[config.mk]
export PLATFORM = asap7
export DESIGN_NAME = rv32i_inst_wb_prefetch
export DESIGN_NICKNAME = d
export VERILOG_FILES = /design/src/rtl/rv32i_inst_wb_prefetch.sv
export SDC_FILE = /design/constraint.sdc
export NUM_CORES = 1
export LEC_CHECK = 0
export CAP_MARGIN = 10
export CORE_UTILIZATION = 50
export CORNER = WC
export CTS_BUF_LIST = BUFx4_ASAP7_75t_R
export DETAILED_ROUTE_END_ITERATION = 7
export DONT_BUFFER_PORTS = 1
export PLACE_DENSITY_LB_ADDON = 0.05
export SETUP_SLACK_MARGIN = 20.0
export SYNTH_ARGS = -nofsm -noshare
export SYNTH_HDL_FRONTEND = slang
export SYNTH_SLANG_ARGS = --single-unit
[constraint.sdc]
# times in ps, capacitances in fF
create_clock -name clk -period 610 [get_ports clk]
set_input_delay 122 -clock clk [delete_from_list [all_inputs] [get_ports clk]]
set_output_delay 122 -clock clk [all_outputs]
set_load 0.5 [all_outputs]
[src/rtl/rv32i_inst_wb_prefetch.sv]
// Instruction-fetch front end: issues sequential pipelined Wishbone reads and
// buffers returned words with their PCs for the core's valid/ready fetch port.
module rv32i_inst_wb_prefetch #(
    parameter int unsigned       ADDR_W    = 32,
    parameter int unsigned       DATA_W    = 32,
    parameter int unsigned       DEPTH     = 4,
    parameter int unsigned       MAX_OUTST = 2,
    parameter logic [ADDR_W-1:0] RESET_PC  = 32'h0000_0000
) (
    input  logic                clk,
    input  logic                rst_n,
    input  logic                redirect_i,
    input  logic [ADDR_W-1:0]   redirect_pc_i,
    input  logic                inst_ready_i,
    output logic                inst_valid_o,
    output logic [DATA_W-1:0]   inst_o,
    output logic [ADDR_W-1:0]   inst_pc_o,
    output logic                inst_err_o,
    output logic                wb_cyc_o,
    output logic                wb_stb_o,
    output logic                wb_we_o,
    output logic [ADDR_W-1:0]   wb_adr_o,
    output logic [DATA_W-1:0]   wb_dat_o,
    output logic [DATA_W/8-1:0] wb_sel_o,
    input  logic                wb_stall_i,
    input  logic                wb_ack_i,
    input  logic                wb_err_i,
    input  logic [DATA_W-1:0]   wb_dat_i
);

    localparam int unsigned PTR_W = $clog2(DEPTH);
    localparam int unsigned CNT_W = PTR_W + 1;
    localparam logic [CNT_W-1:0] MAX_C   = CNT_W'(MAX_OUTST);
    localparam logic [CNT_W:0]   DEPTH_C = (CNT_W + 1)'(DEPTH);
    localparam logic [ADDR_W-1:0] ALIGN_MASK = ~ADDR_W'(3);

    logic [ADDR_W-1:0] fetch_pc;
    logic              halted;
    logic [CNT_W-1:0]  outst;
    logic [CNT_W-1:0]  drop;
    logic [CNT_W-1:0]  fifo_cnt;
    logic [PTR_W-1:0]  rd_ptr;
    logic [PTR_W-1:0]  wr_ptr;
    logic [PTR_W-1:0]  pcq_rd;
    logic [PTR_W-1:0]  pcq_wr;

    logic [DATA_W-1:0] mem_data [DEPTH];
    logic [ADDR_W-1:0] mem_pc   [DEPTH];
    logic              mem_err  [DEPTH];
    logic [ADDR_W-1:0] pcq_mem  [DEPTH];

    logic              issue;
    logic              accept;
    logic              resp;
    logic              dropping;
    logic              push;
    logic              pop;
    logic [CNT_W:0]    credit_used;
    logic [CNT_W-1:0]  outst_next;

    // Credit counts buffered words plus every in-flight request, so the FIFO
    // always has room for whatever the bus still owes us.
    assign credit_used = {1'b0, fifo_cnt} + {1'b0, outst};
    assign issue       = !halted && (outst < MAX_C) && (credit_used < DEPTH_C);
    assign accept      = issue && !wb_stall_i;
    assign resp        = wb_ack_i || wb_err_i;
    assign dropping    = (drop != '0);
    assign push        = resp && !dropping && !redirect_i;
    assign pop         = inst_valid_o && inst_ready_i && !redirect_i;
    assign outst_next  = outst + CNT_W'(accept) - CNT_W'(resp);

    always_ff @(posedge clk or negedge rst_n) begin
        if (!rst_n) begin
            fetch_pc <= RESET_PC & ALIGN_MASK;
            halted   <= 1'b0;
            outst    <= '0;
            drop     <= '0;
            fifo_cnt <= '0;
            rd_ptr   <= '0;
            wr_ptr   <= '0;
            pcq_rd   <= '0;
            pcq_wr   <= '0;
        end else begin
            outst <= outst_next;
            if (redirect_i) begin
                // Everything still owed by the bus, including a request
                // accepted right now, becomes stale and is discarded on return.
                fetch_pc <= redirect_pc_i & ALIGN_MASK;
                halted   <= 1'b0;
                drop     <= outst_next;
                fifo_cnt <= '0;
                rd_ptr   <= '0;
                wr_ptr   <= '0;
                pcq_rd   <= '0;
                pcq_wr   <= '0;
            end else begin
                if (accept) begin
                    fetch_pc <= fetch_pc + ADDR_W'(4);
                    pcq_wr   <= pcq_wr + PTR_W'(1);
                end
                if (resp) begin
                    if (dropping) begin
                        drop <= drop - CNT_W'(1);
                    end else begin
                        pcq_rd <= pcq_rd + PTR_W'(1);
                        wr_ptr <= wr_ptr + PTR_W'(1);
                        if (wb_err_i) begin
                            halted <= 1'b1;
                        end
                    end
                end
                if (pop) begin
                    rd_ptr <= rd_ptr + PTR_W'(1);
                end
                fifo_cnt <= fifo_cnt + CNT_W'(push) - CNT_W'(pop);
            end
        end
    end

    always_ff @(posedge clk) begin
        if (push) begin
            mem_data[wr_ptr] <= wb_dat_i;
            mem_pc[wr_ptr]   <= pcq_mem[pcq_rd];
            mem_err[wr_ptr]  <= wb_err_i;
        end
        if (accept && !redirect_i) begin
            pcq_mem[pcq_wr] <= fetch_pc;
        end
    end

    assign inst_valid_o = (fifo_cnt != '0);
    assign inst_o       = inst_valid_o ? mem_data[rd_ptr] : '0;
    assign inst_pc_o    = inst_valid_o ? mem_pc[rd_ptr]   : '0;
    assign inst_err_o   = inst_valid_o ? mem_err[rd_ptr]  : 1'b0;

    assign wb_stb_o = rst_n && issue;
    assign wb_cyc_o = rst_n && (issue || (outst != '0));
    assign wb_we_o  = 1'b0;
    assign wb_adr_o = fetch_pc & ALIGN_MASK;
    assign wb_dat_o = '0;
    assign wb_sel_o = '1;

endmodule

---- Yosys cells after proc, flatten, opt, wreduce, memory -nomap -nowiden ----
Memory sizes are Yosys's and may differ from the RTL's.
Index checks and enable logic that the tools add are counted.
word-level totals
  register bits ........................... 50
  memory bits (writable) .................. 388
  input port bits ......................... 71
  word-level logic and storage cells ...... 81
  memories ................................ 4
cells by class
  add/sub/neg operators ................... 11
  magnitude comparators ................... 2
  eq/ne operators ......................... 1
  muxes and demuxes ....................... 27
  reduce and logical (&&, ||, !) cells .... 27
memory list
  memory    depth  width  rd ports  clocked after Yosys merged registers in  wr ports  line  text
  mem_data  4      32     1         0                                        1         47    logic [DATA_W-1:0] mem_data [DEPTH];
  mem_pc    4      32     1         0                                        1         48    logic [ADDR_W-1:0] mem_pc [DEPTH];
  pcq_mem   4      32     1         0                                        1         50    logic [ADDR_W-1:0] pcq_mem [DEPTH];
  mem_err   4      1      1         0                                        1         49    logic mem_err [DEPTH];
operators by type and width
  operator                                                                       count
  32-bit 2-to-1 mux                                                              4
  32-bit by 3-bit adder with 32-bit output (second input constant)               1
  2-bit 2-to-1 mux                                                               10
  3-bit 2-to-1 mux                                                               4
  1-bit logical AND                                                              10
  2-bit nonzero test                                                             5
  1-bit 2-to-1 mux                                                               9
  3-bit nonzero test                                                             3
  2-bit by 1-bit adder with 2-bit output (second input constant)                 4
  3-bit by 1-bit adder with 3-bit output                                         2
  3-bit by 1-bit subtractor with 3-bit output                                    2
  3-bit by 3-bit adder with 4-bit output                                         1
  1-bit zero test                                                                4
  4-bit by 3-bit less-than comparator with 1-bit output (second input constant)  1
  2-bit AND reduction                                                            2
  3-bit by 2-bit less-than comparator with 1-bit output (second input constant)  1
  3-bit AND reduction                                                            1
  3-bit by 1-bit subtractor with 3-bit output (second input constant)            1
  1-bit logical OR                                                               2
  2-bit inequality test (second input constant)                                  1

---- Logic depth before layout (Yosys ltp) ----
Gate-level depths: netlist of the first run.
  depth in word-level cells ............... 7
  gate-level depth with buffers ........... 11
  depth with buffers taken out ............ 9

---- Worst setup path before layout of the first run ----
No wires, ideal clock.
  path kind ............................... reg2reg
  start ................................... register fifo_cnt[1]
  end ..................................... register drop[2]
  setup time .............................. 34.2 ps
  arrival ................................. 541.5 ps
  data required time ...................... 575.8 ps
  slack ................................... 34.2 ps
  stages on the path, launching flop included .. 10
  path buffers ............................ 2
  period minus slack after synthesis ...... 575.8 ps
  cell sequence ........................... DFFASRHQNx1 -> OR3x1 -> NAND3x1 -> BUFx3 -> BUFx3 -> NAND2x1 -> FAx1 -> XNOR2x2 -> XNOR2x2 -> OA21x2
on the way
  cells in the longest elaborated chain, start to end .. 7
RTL lines
  element                                                line  text
  start, declared                                        41    logic [CNT_W-1:0] fifo_cnt;
  start signal, assigned                                 115   fifo_cnt <= fifo_cnt + CNT_W'(push) - CNT_W'(pop);
  3-bit by 3-bit adder with 4-bit output                 63    assign credit_used = {1'b0, fifo_cnt} + {1'b0, outst};
  4-bit by 3-bit less-than comparator with 1-bit output  64    assign issue = !halted && (outst < MAX_C) && (credit_used < DEPTH_C);
  1-bit logical AND                                      64
  1-bit logical AND                                      65    assign accept = issue && !wb_stall_i;
  3-bit by 1-bit adder with 3-bit output                 70    assign outst_next = outst + CNT_W'(accept) - CNT_W'(resp);
  3-bit by 1-bit subtractor with 3-bit output            70
  via outst_next[2]                                      59    logic [CNT_W-1:0] outst_next;
  3-bit 2-to-1 mux                                       85    if (redirect_i) begin
  end signal, assigned                                   90    drop <= outst_next;
  end signal, assigned                                   103   drop <= drop - CNT_W'(1);
  end, declared                                          40    logic [CNT_W-1:0] drop;
The timed path passes the listed nets, and every way through them passes these cells.
A chain may end at the register's enable or synchronous reset.

---- Worst setup path in the final report of the first run ----
  start ................................... register rd_ptr[1]
  end ..................................... output inst_pc_o[2]
on the way
  cells in the longest elaborated chain, start to end .. 2
RTL lines
  element                 line  text
  start, declared         42    logic [PTR_W-1:0] rd_ptr;
  start signal, assigned  113   rd_ptr <= rd_ptr + PTR_W'(1);
  memory read 4 x 32 bit  n/a
  32-bit 2-to-1 mux       133   assign inst_pc_o = inst_valid_o ? mem_pc[rd_ptr] : '0;
  end, declared           17    output logic [ADDR_W-1:0] inst_pc_o,
Every way passes these cells.

==> summary.txt, run 1 <==
initial DRC count: 390
final setup violation count: 0
Buf/Inv on CP: 3
Max-Cap Viols: 0
clk buf depth: 3
pre-CTS setup slack: 79.3 ps
post-route total power: 2.46 mW
Critical Path RT: 488 ps
RSZ-0062 raised after global routing: yes
vias per std cell: 7.55
drt pass-1 iters: 4
fin cells: 2635
path depth of the worst reg2reg path: 9
crit path DAT: 479 ps
Final min period: 601 ps
hold_ws: 20.0 ps
Crit path largest cell delay: 89 ps
run status: completed
Skew-Pair Late Insertion Delay: 151 ps
Hold Path Origin: redirect_pc_i[5]
critical-path cell list: BUFx6f, INVx4, BUFx12f, OA211x2, OA21x2
vias in the first global route: 18050
HPWL Detailed: 3660 um
Crit. End Element: primary output
DRC Markers: 0
Initial Util: 0.509
clock sinks: 420
worst-margin pin slew: 217 ps
GPL Wtd Cong: 0.535
final setup margin: 8.53 ps
Core Box Area: 571 um2
crit-path leading delay family: compound AO/OA/AOI/OAI gates
Setup Skew: 11.4 ps
Layout Nets: 2484
slowest stage cell, crit path: DFFASRHQNx1
fin. max-slew vios: 0
Hold Crit Class: input port to flop
M2 Track Usage GR: 0.262
worst hold stages: 2
critical path class: flop to primary output
reg-to-reg startpoint: fifo_cnt[0]
ys flop type: DFFHQNx1
GR peak layer: M2
pwr/cell area: 7740 nW/um2
R2R Setup Slk: 36 ps
global route overflow: 0
total CTS buffers: 77
clock-pin transition on the worst setup and hold timing paths: 26 ps
grt M4 use: 0.0361
CTS H-Tree Depth: 3
RR Endpoint: drop[2]
count of different cell masters after synthesis: 31
total number of vias: 19902
Avg WL per Cell: 2.50 um
final WL: 6580 um
Synthesis Warnings: 1
peak supply drop: 2.30 mV
die width: 26.1 um
crit start category: flop
most frequent cells in the layout: DFFHQNx1 (372), NAND2x1 (327), OA21x2 (308), INVx1 (196), AO21x1 (190)
async set-reset flop share out of synthesis: 0.114
Post-Syn Area: 291 um2
Final Cycle Share: 0.986
Hold Path End: fetch_pc[5]
commonest non-fill, non-tap cell in the layout: DFFHQNx1
first-pass GRT wire length: 9800 um
fraction of layout cells with a size suffix above 1: 0.423
port bufs: 0
sequential share of the synthesized area: 0.436
post-route antenna net violation count: 0
num ports: 208
P_leak: 4070 nW
Rel. slew slack: 0.321
Worst Path Max Fanout: 42
Die Y: 26.1 um
Gate Count Post-Synth: 2259
number of synthesized register bits: 420
Root Buffer: BUFx4
Fill cells: 3073
P&R area growth vs syn: 9.50%
largest net degree at the start of global routing: 67
Inst Count DP: 2353
# diodes: 0
Die Area: 682 um2
Tot GR Track Use: 0.114
Rows: 88
GR M3 Demand/Resource: 0.230
Mapped Avg Cell Area: 0.129 um2
TritonCTS clock tree: built
Final Hold Viols: 0
setup_tns: 0 ps
fmax: 1660 MHz
## per-layer routing
metal / wire, um / vias to the layer above
M1: - / 7591
M2: 2630 / 11064
M3: 3150 / 1039
M4: 615 / 208
M5: 192 / 0
M6: 0 / 0
M7: 0 / -
## report_power, final
part           internal (mW)  switching [mW]  leakage (nW)
sequential             0.910           0.110          1220
clock                  0.280           0.228           206
combinational          0.514           0.418          2640
## stage by stage
step,util,cell area (um2)
final,0.557,318
after CTS,0.547,312
after floorplan,-,294
after detailed placement,0.505,288
after global routing,0.557,318
after global placement,0.505,288
## cells by family (layout without fill, tap and decap cells)
family | after synthesis | in the layout | synth area share
other | 2 | 89 | 0.000301
and+or+nand+nor | 683 | 683 | 0.209
buffers and inverters | 415 | 528 | 0.0856
adders and majority gates | 2 | 2 | 0.00141
xor gates and xnor gates | 30 | 30 | 0.0170
DFF | 420 | 420 | 0.436
AOI/OAI and AO/OA | 707 | 707 | 0.251
## worst max path at each step
| stage | from | to | slack [ps] | cells after the start |
|---|---|---|---|---|
| finish | rd_ptr[1] | inst_pc_o[2] | 9 | 5 |
| global route | rd_ptr[1] | inst_pc_o[10] | -5 | 5 |
| CTS | rd_ptr[0] | inst_o[13] | 14 | 5 |
| detailed placement | drop[0] | fifo_cnt[2] | 79 | 9 |
| global placement | fifo_cnt[0] | drop[2] | 83 | 8 |
| floorplan | fifo_cnt[1] | drop[2] | 34 | 9 |
## layout make-up
type	instances	area (um2)	share of cell area
Tap cell	176	5.13	0.0161
Clock inverter	4	0.233	0.000733
Timing Repair inverter	1	0.0583	0.000183
Sequential cell	420	127	0.398
Clock buffer	123	12.6	0.0395
Multi-Input combinational cell	1422	140	0.441
Timing Repair Buffer	201	20.6	0.0648
Tie cell	89	3.89	0.0122
Inverter	199	8.78	0.0276
## cell usage after synthesis, types with 19 or more instances
cell type,n,area [um2]
AND2x2,90,7.87
AO21x1,190,16.6
BUFx2,196,14.3
DFFASRHQNx1,48,18.2
DFFHQNx1,372,108
INVx1,199,8.70
NAND2x1,347,30.4
NOR2x1,74,6.47
OA211x2,160,18.7
OA21x2,308,31.4
OAI21x1,43,5.02
OR2x2,103,9.01
OR3x1,19,1.66
XNOR2x2,19,3.05
## flip-flops by register name, indices dropped and copies added (netlist names), 3 cells and up
signal,count
fifo_cnt,3
pcq_mem,120
fetch_pc,30
mem_err,4
mem_pc,120
mem_data,128
outst,3
drop,3
## repair_timing
item / CTS / global route
setup buffers: 6 / 7
hold buffers: 89 / 36
cloned: 13 / 4
endpoints found under the hold margin: 215 / 59
pin swaps: 0 / 27
endpoints found under the setup margin: 63 / 63
Power figures use the tool's default switching activity.
==> run 2, diff against run 1 <==
--- a/config.mk
+++ b/config.mk
@@ -6,11 +6,13 @@
 export NUM_CORES = 1
 export LEC_CHECK = 0
 export CAP_MARGIN = 10
+export CORE_MARGIN = 3
 export CORE_UTILIZATION = 50
 export CORNER = WC
 export CTS_BUF_LIST = BUFx4_ASAP7_75t_R
 export DETAILED_ROUTE_END_ITERATION = 7
 export DONT_BUFFER_PORTS = 1
+export MAX_ROUTING_LAYER = M5
 export PLACE_DENSITY_LB_ADDON = 0.05
 export SETUP_SLACK_MARGIN = 20.0
 export SYNTH_ARGS = -nofsm -noshare
==> run 2 against run 1 <==
Sequential share of layout area grew 0.16 points. Worst setup slack gained 4.4 ps. First-iteration DRC count shrank 14%. Power is essentially flat. Critical path depth grew 1. Utilization shrank 0.22 points. Critical path type unchanged. Hold slack lost 5.8 ps. Critical endpoint is now inst_o[10]. Die area grew 33%.
==> summary.txt, run 2 (synthesized netlist as in run 1, its figures left out) <==
run status: completed
Die Area: 906 um2 (+33%)
Avg WL per Cell: 2.61 um (+4.5%)
fin. max-slew vios: 0 (unchanged)
post-route antenna net violation count: 0 (unchanged)
register area: 127 um2 (unchanged)
reg-to-reg startpoint: fifo_cnt[1]
GR peak layer: M2
Initial Util: 0.509 (unchanged)
first-pass GRT wire length: 10100 um (+2.7%)
crit path DAT: 475 ps (-4 ps)
Rel. slew slack: 0.136 (-0.185)
P_leak: 4020 nW (-1.2%)
utilization after layout: 0.555 (-0.00220)
clock sinks: 420 (unchanged)
Hold Path End: fetch_pc[29]
commonest non-fill, non-tap cell in the layout: DFFHQNx1
critical-path cell list: BUFx3, BUFx12f, BUFx12f, NAND2x1, OA211x2, OA21x2
max reg flops: 128 (unchanged)
fraction of layout cells with a size suffix above 1: 0.422 (-0.000750)
routed wl M4: 744 um (+21%)
fmax: 1670 MHz (+0.74%)
num ports: 208 (unchanged)
total CTS buffers: 77 (unchanged)
Rows: 88 (unchanged)
total number of vias: 19789 (-0.57%)
M2 Track Usage GR: 0.195 (-0.0671)
Final min period: 597 ps (-4.41 ps)
Die Y: 30.1 um (+15%)
peak supply drop: 2.13 mV (-7.6%)
GPL Wtd Cong: 0.570 (+6.5%)
post-route total power: 2.46 mW (about the same)
R2R Setup Slk: 45 ps (+9 ps)
initial DRC count: 337 (-14%)
pwr/cell area: 7770 nW/um2 (+0.34%)
Buf/Inv on CP: 3 (unchanged)
Tot GR Track Use: 0.114 (+0.000129)
worst-margin pin slew: 277 ps (+59.2 ps)
global route overflow: 0 (unchanged)
Skew-Pair Late Insertion Delay: 153 ps (+2 ps)
RSZ-0062 raised after global routing: yes
port bufs: 0 (unchanged)
Worst Path Max Fanout: 14 (-67%)
vias per std cell: 7.50 (-0.64%)
Multi-input gate area: 140 um2 (-0.18%)
Reg with most FFs: mem_data
TritonCTS clock tree: built
# diodes: 0 (unchanged)
Critical Path RT: 488 ps (about the same)
RR Endpoint: drop[2]
Setup Skew: 11.8 ps (+0.396 ps)
grt M4 use: 0.0347 (-0.00136)
Final Cycle Share: 0.979 (-0.00723)
CTS H-Tree Depth: 3 (unchanged)
vias in the first global route: 17603 (-2.5%)
drt pass-1 iters: 4 (unchanged)
HPWL Detailed: 4030 um (+10%)
largest net degree at the start of global routing: 93 (+39%)
wire length on M2: 2710 um (+3.2%)
DRC Markers: 0 (unchanged)
most frequent cells in the layout: DFFHQNx1 (372), NAND2x1 (329), OA21x2 (308), INVx1 (196), AO21x1 (190)
die width: 30.1 um (+15%)
Hold Path Origin: redirect_pc_i[29]
most used cell, CP: BUFx12f
GR M3 Demand/Resource: 0.175 (-0.0544)
largest registers: mem_data x128, mem_pc x120, pcq_mem x120
Crit. End Element: primary output
slowest stage cell, crit path: DFFASRHQNx1
final WL: 6880 um (+4.6%)
P&R area growth vs syn: 9.07%
crit-path leading delay family: buffers and inverters
clk buf depth: 3 (unchanged)
routed wl M3: 3220 um (+2.3%)
crit start category: flop
Max-Cap Viols: 0 (unchanged)
Hold Crit Class: input port to flop
Core Box Area: 571 um2 (unchanged)
Layout Nets: 2475 (-0.36%)
Fill cells: 3011 (-2.0%)
Root Buffer: BUFx4
clock-pin transition on the worst setup and hold timing paths: 26 ps (about the same)
critical path class: flop to primary output
Final Hold Viols: 0 (unchanged)
worst hold stages: 3 (+1)
final setup violation count: 0 (unchanged)
path depth of the worst reg2reg path: 9 (unchanged)
Crit path largest cell delay: 99 ps (+10 ps)
run 2: changes by cell type in the layout (fill, tap and decap cells not counted), moves of 3 or more:
cell     change
BUFx2        -3
BUFx12f      -5
BUFx6f       -6
BUFx3        +7
BUFx4        +8
run 2: worst max path at each step:
| stage | startpoint | to | slack, ps | depth (start not counted) |
|---|---|---|---|---|
| floorplan | fifo_cnt[1] | drop[2] | 34 | 9 |
| global placement | fifo_cnt[1] | drop[2] | 72 | 8 |
| detailed placement | fifo_cnt[1] | drop[2] | 71 | 8 |
| CTS | rd_ptr[0] | inst_o[31] | 8 | 4 |
| global route | rd_ptr[0] | inst_o[8] | -13 | 6 |
| finish | rd_ptr[0] | inst_o[10] | 13 | 6 |
run 2: timing repair:
| action | in CTS | in global routing |
|---|---|---|
| setup buffers | 6 | 1 |
| endpoints found under the setup margin | 63 | 63 |
| hold endpoints to repair | 215 | 37 |
| cloned | 6 | 7 |
| hold buffers | 107 | 20 |
| pin swaps | 0 | 11 |
run 2: layout make-up:
class,count,area share
Clock buffer,130,0.0419
Clock inverter,8,0.00156
Inverter,199,0.0277
Multi-Input combinational cell,1422,0.442
Sequential cell,420,0.400
Tap cell,176,0.0162
Tie cell,89,0.0123
Timing Repair Buffer,192,0.0588
Timing Repair inverter,1,0.000184
run 2: layer usage:
metal,part of all wire,vias up
M4,0.11,217
M6,0,0
M7,0,-
M1,-,7585
M3,0.47,1039
M5,0.030,0
M2,0.39,10948
run 2: stage by stage:
step	setup TNS, ps	hold WS, ps	area [um2]	setup WS, ps	std cells
after floorplan	0	89.2	294	34.2	2346
after global routing	-395	0.531	317	-12.8	2637
final	0	14.2	317	12.9	2637
after detailed placement	0	93.3	288	70.6	2352
after global placement	0	92.3	288	71.5	2352
after CTS	0	0.181	312	8.36	2609
run 2: worst reg2reg max path, stage delays in order, from the launching register on:
cell         delay, ps
DFFASRHQNx1        102
BUFx2               49
OR3x1               59
NAND3x1             65
XOR2x2              57
NOR2x1              22
FAx1                39
XNOR2x2             64
XNOR2x2             46
OA21x2              31
run 2: power by group:
part | internal, mW | switching (mW) | total (mW)
combinational | 0.494 | 0.416 | 0.912
clock | 0.298 | 0.234 | 0.531
sequential | 0.910 | 0.108 | 1.02
total | 1.70 | 0.758 | 2.46
==> run 3, diff against run 2 <==
--- a/config.mk
+++ b/config.mk
@@ -7,7 +7,7 @@
 export LEC_CHECK = 0
 export CAP_MARGIN = 10
 export CORE_MARGIN = 3
-export CORE_UTILIZATION = 50
+export CORE_UTILIZATION = 45
 export CORNER = WC
 export CTS_BUF_LIST = BUFx4_ASAP7_75t_R
 export DETAILED_ROUTE_END_ITERATION = 7
==> constraint.sdc (replaced) <==
# times in ps, capacitances in fF
create_clock -name clk -period 610 [get_ports clk]
set_input_delay 91.5 -clock clk [delete_from_list [all_inputs] [get_ports clk]]
set_output_delay 91.5 -clock clk [all_outputs]
set_load 0.5 [all_outputs]
==> run 3 against run 2 <==
Register-to-register slack improved by 8 ps. Wire length fell by 1.6%. Die area rose by 8.8%. Highest routed layer unchanged. Largest cell class unchanged.
==> summary.txt, run 3 (synthesized netlist as in run 1, its figures left out) <==
final setup margin: 33.7 ps (+20.7 ps)
crit path DAT: 485 ps (+10 ps)
Tot GR Track Use: 0.104 (-0.00959)
Final Hold Viols: 0 (unchanged)
fmax: 1740 MHz (+3.6%)
HPWL Detailed: 4150 um (+2.8%)
GPL Wtd Cong: 0.556 (-2.5%)
die width: 31.4 um (+4.3%)
Crit. End Element: primary output
clock sinks: 420 (unchanged)
total number of vias: 19545 (-1.2%)
Layout Nets: 2553 (+3.2%)
Setup Skew: 12.4 ps (+0.617 ps)
slowest stage cell, crit path: DFFASRHQNx1
R2R Setup Slk: 53 ps (+8 ps)
fin. max-slew vios: 0 (unchanged)
P_leak: 4010 nW (-0.32%)
crit-path leading delay family: flip-flops
Die Y: 31.4 um (+4.3%)
vias in the first global route: 17961 (+2.0%)
critical-path cell list: BUFx6f, BUFx10, NAND2x1, OA211x2, OA21x2
num ports: 208 (unchanged)
DP Area: 290 um2 (+0.61%)
pwr/cell area: 7500 nW/um2 (-3.4%)
run status: completed
critical path class: flop to primary output
fraction of layout cells with a size suffix above 1: 0.431 (+0.00967)
design area: 320 um2 (+0.97%)
Rows: 93 (+5.7%)
largest net degree at the start of global routing: 69 (-26%)
Avg WL per Cell: 2.45 um (-6.1%)
utilization after layout: 0.502 (-0.0529)
DRC Markers: 0 (unchanged)
vias per std cell: 7.07 (-5.8%)
Initial Util: 0.456 (-0.0530)
setup_tns: 0 ps (unchanged)
RSZ-0062 raised after global routing: yes
Critical Path RT: 519 ps (+30 ps)
drt pass-1 iters: 4 (unchanged)
first-pass GRT wire length: 10200 um (+1.5%)
Hold Crit Class: input port to flop
crit start category: flop
Skew-Pair Late Insertion Delay: 153 ps (about the same)
Worst Path Max Fanout: 52 (+38)
Final Cycle Share: 0.945 (-0.0340)
pre-CTS setup slack: 66.9 ps (-3.70 ps)
Core Box Area: 637 um2 (+12%)
final WL: 6770 um (-1.6%)
final setup violation count: 0 (unchanged)
max reg flops: 128 (unchanged)
commonest non-fill, non-tap cell in the layout: DFFHQNx1
Max-Cap Viols: 0 (unchanged)
Crit path largest cell delay: 100 ps (about the same)
hold_ws: 17.3 ps (+3.14 ps)
Rel. slew slack: 0.233 (+0.0974)
total CTS buffers: 78 (+1.3%)
Reg with most FFs: mem_data
peak supply drop: 1.89 mV (-11%)
fin cells: 2764 (+4.8%)
TritonCTS clock tree: built
clock-pin transition on the worst setup and hold timing paths: 27 ps (about the same)
Buf/Inv on CP: 2 (-1)
clk buf depth: 3 (unchanged)
# diodes: 0 (unchanged)
worst-margin pin slew: 245 ps (-31.2 ps)
global route overflow: 0 (unchanged)
P&R area growth vs syn: 10.1%
largest registers: mem_data x128, mem_pc x120, pcq_mem x120
CTS H-Tree Depth: 3 (unchanged)
Fill cells: 3410 (+13%)
post-route antenna net violation count: 0 (unchanged)
Root Buffer: BUFx4
most frequent cells in the layout: DFFHQNx1 (372), NAND2x1 (345), OA21x2 (308), BUFx2 (232), INVx1 (196)
port bufs: 0 (unchanged)
Final min period: 576 ps (-20.7 ps)
initial DRC count: 373 (+11%)
post-route total power: 2.40 mW (-2.5%)
Inst Count DP: 2410 (+2.5%)
Die Area: 987 um2 (+8.8%)
==> run 3: cell types whose count changed in the layout (fill, tap and decap cells not counted), sizes merged <==
cell  previous run  this run
BUF            322       387
INV            208       213
==> run 3: worst paths after layout <==
check,start,endpoint,depth (start not counted)
max reg2reg,fifo_cnt[1],pcq_mem[1][9],7
max,rd_ptr[0],inst_o[12],5
max in group asynchronous,rst_n,fetch_pc[11],4
min in group asynchronous,rst_n,fetch_pc[27],4
min,redirect_pc_i[23],fetch_pc[23],4
min reg2reg,wr_ptr[0],wr_ptr[0],1
==> run 3: metal layers <==
| metal | GRT usage | wire length (um) | vias to the layer above |
|---|---|---|---|
| M1 | - | - | 7735 |
| M2 | 0.184 | 2770 | 10797 |
| M3 | 0.160 | 3220 | 812 |
| M4 | 0.0285 | 594 | 201 |
| M5 | 0.0165 | 178 | 0 |
| M6 | - | 0 | 0 |
| M7 | - | 0 | - |
==> run 3: repair_timing <==
item,CTS,global route
gates cloned,1,0
hold endpoints to repair,221,9
endpoints found under the setup margin,63,61
setup buffers,4,1
hold buffers,208,9
==> run 3: power breakdown <==
group	total, mW	switching (mW)	internal [mW]
logic	0.879	0.401	0.475
registers	1.02	0.106	0.910
clock network	0.505	0.233	0.272
==> run 3: cell type report <==
| cell class | instances | area (um2) | area share |
|---|---|---|---|
| timing repair inverter | 1 | 0.0583 | 0.000182 |
| multi-input combinational | 1422 | 139 | 0.435 |
| clock inverter | 13 | 0.773 | 0.00242 |
| tap | 233 | 6.79 | 0.0212 |
| timing repair buffer | 269 | 21.9 | 0.0684 |
| tie | 89 | 3.89 | 0.0122 |
| inverter | 199 | 8.79 | 0.0275 |
| clock buffer | 118 | 12.0 | 0.0376 |
| sequential | 420 | 127 | 0.396 |
==> run 3: worst min-delay path, stage by stage <==
cell	delay (ps)
BUFx2	23
AND2x2	27
BUFx2	26
AO21x1	26
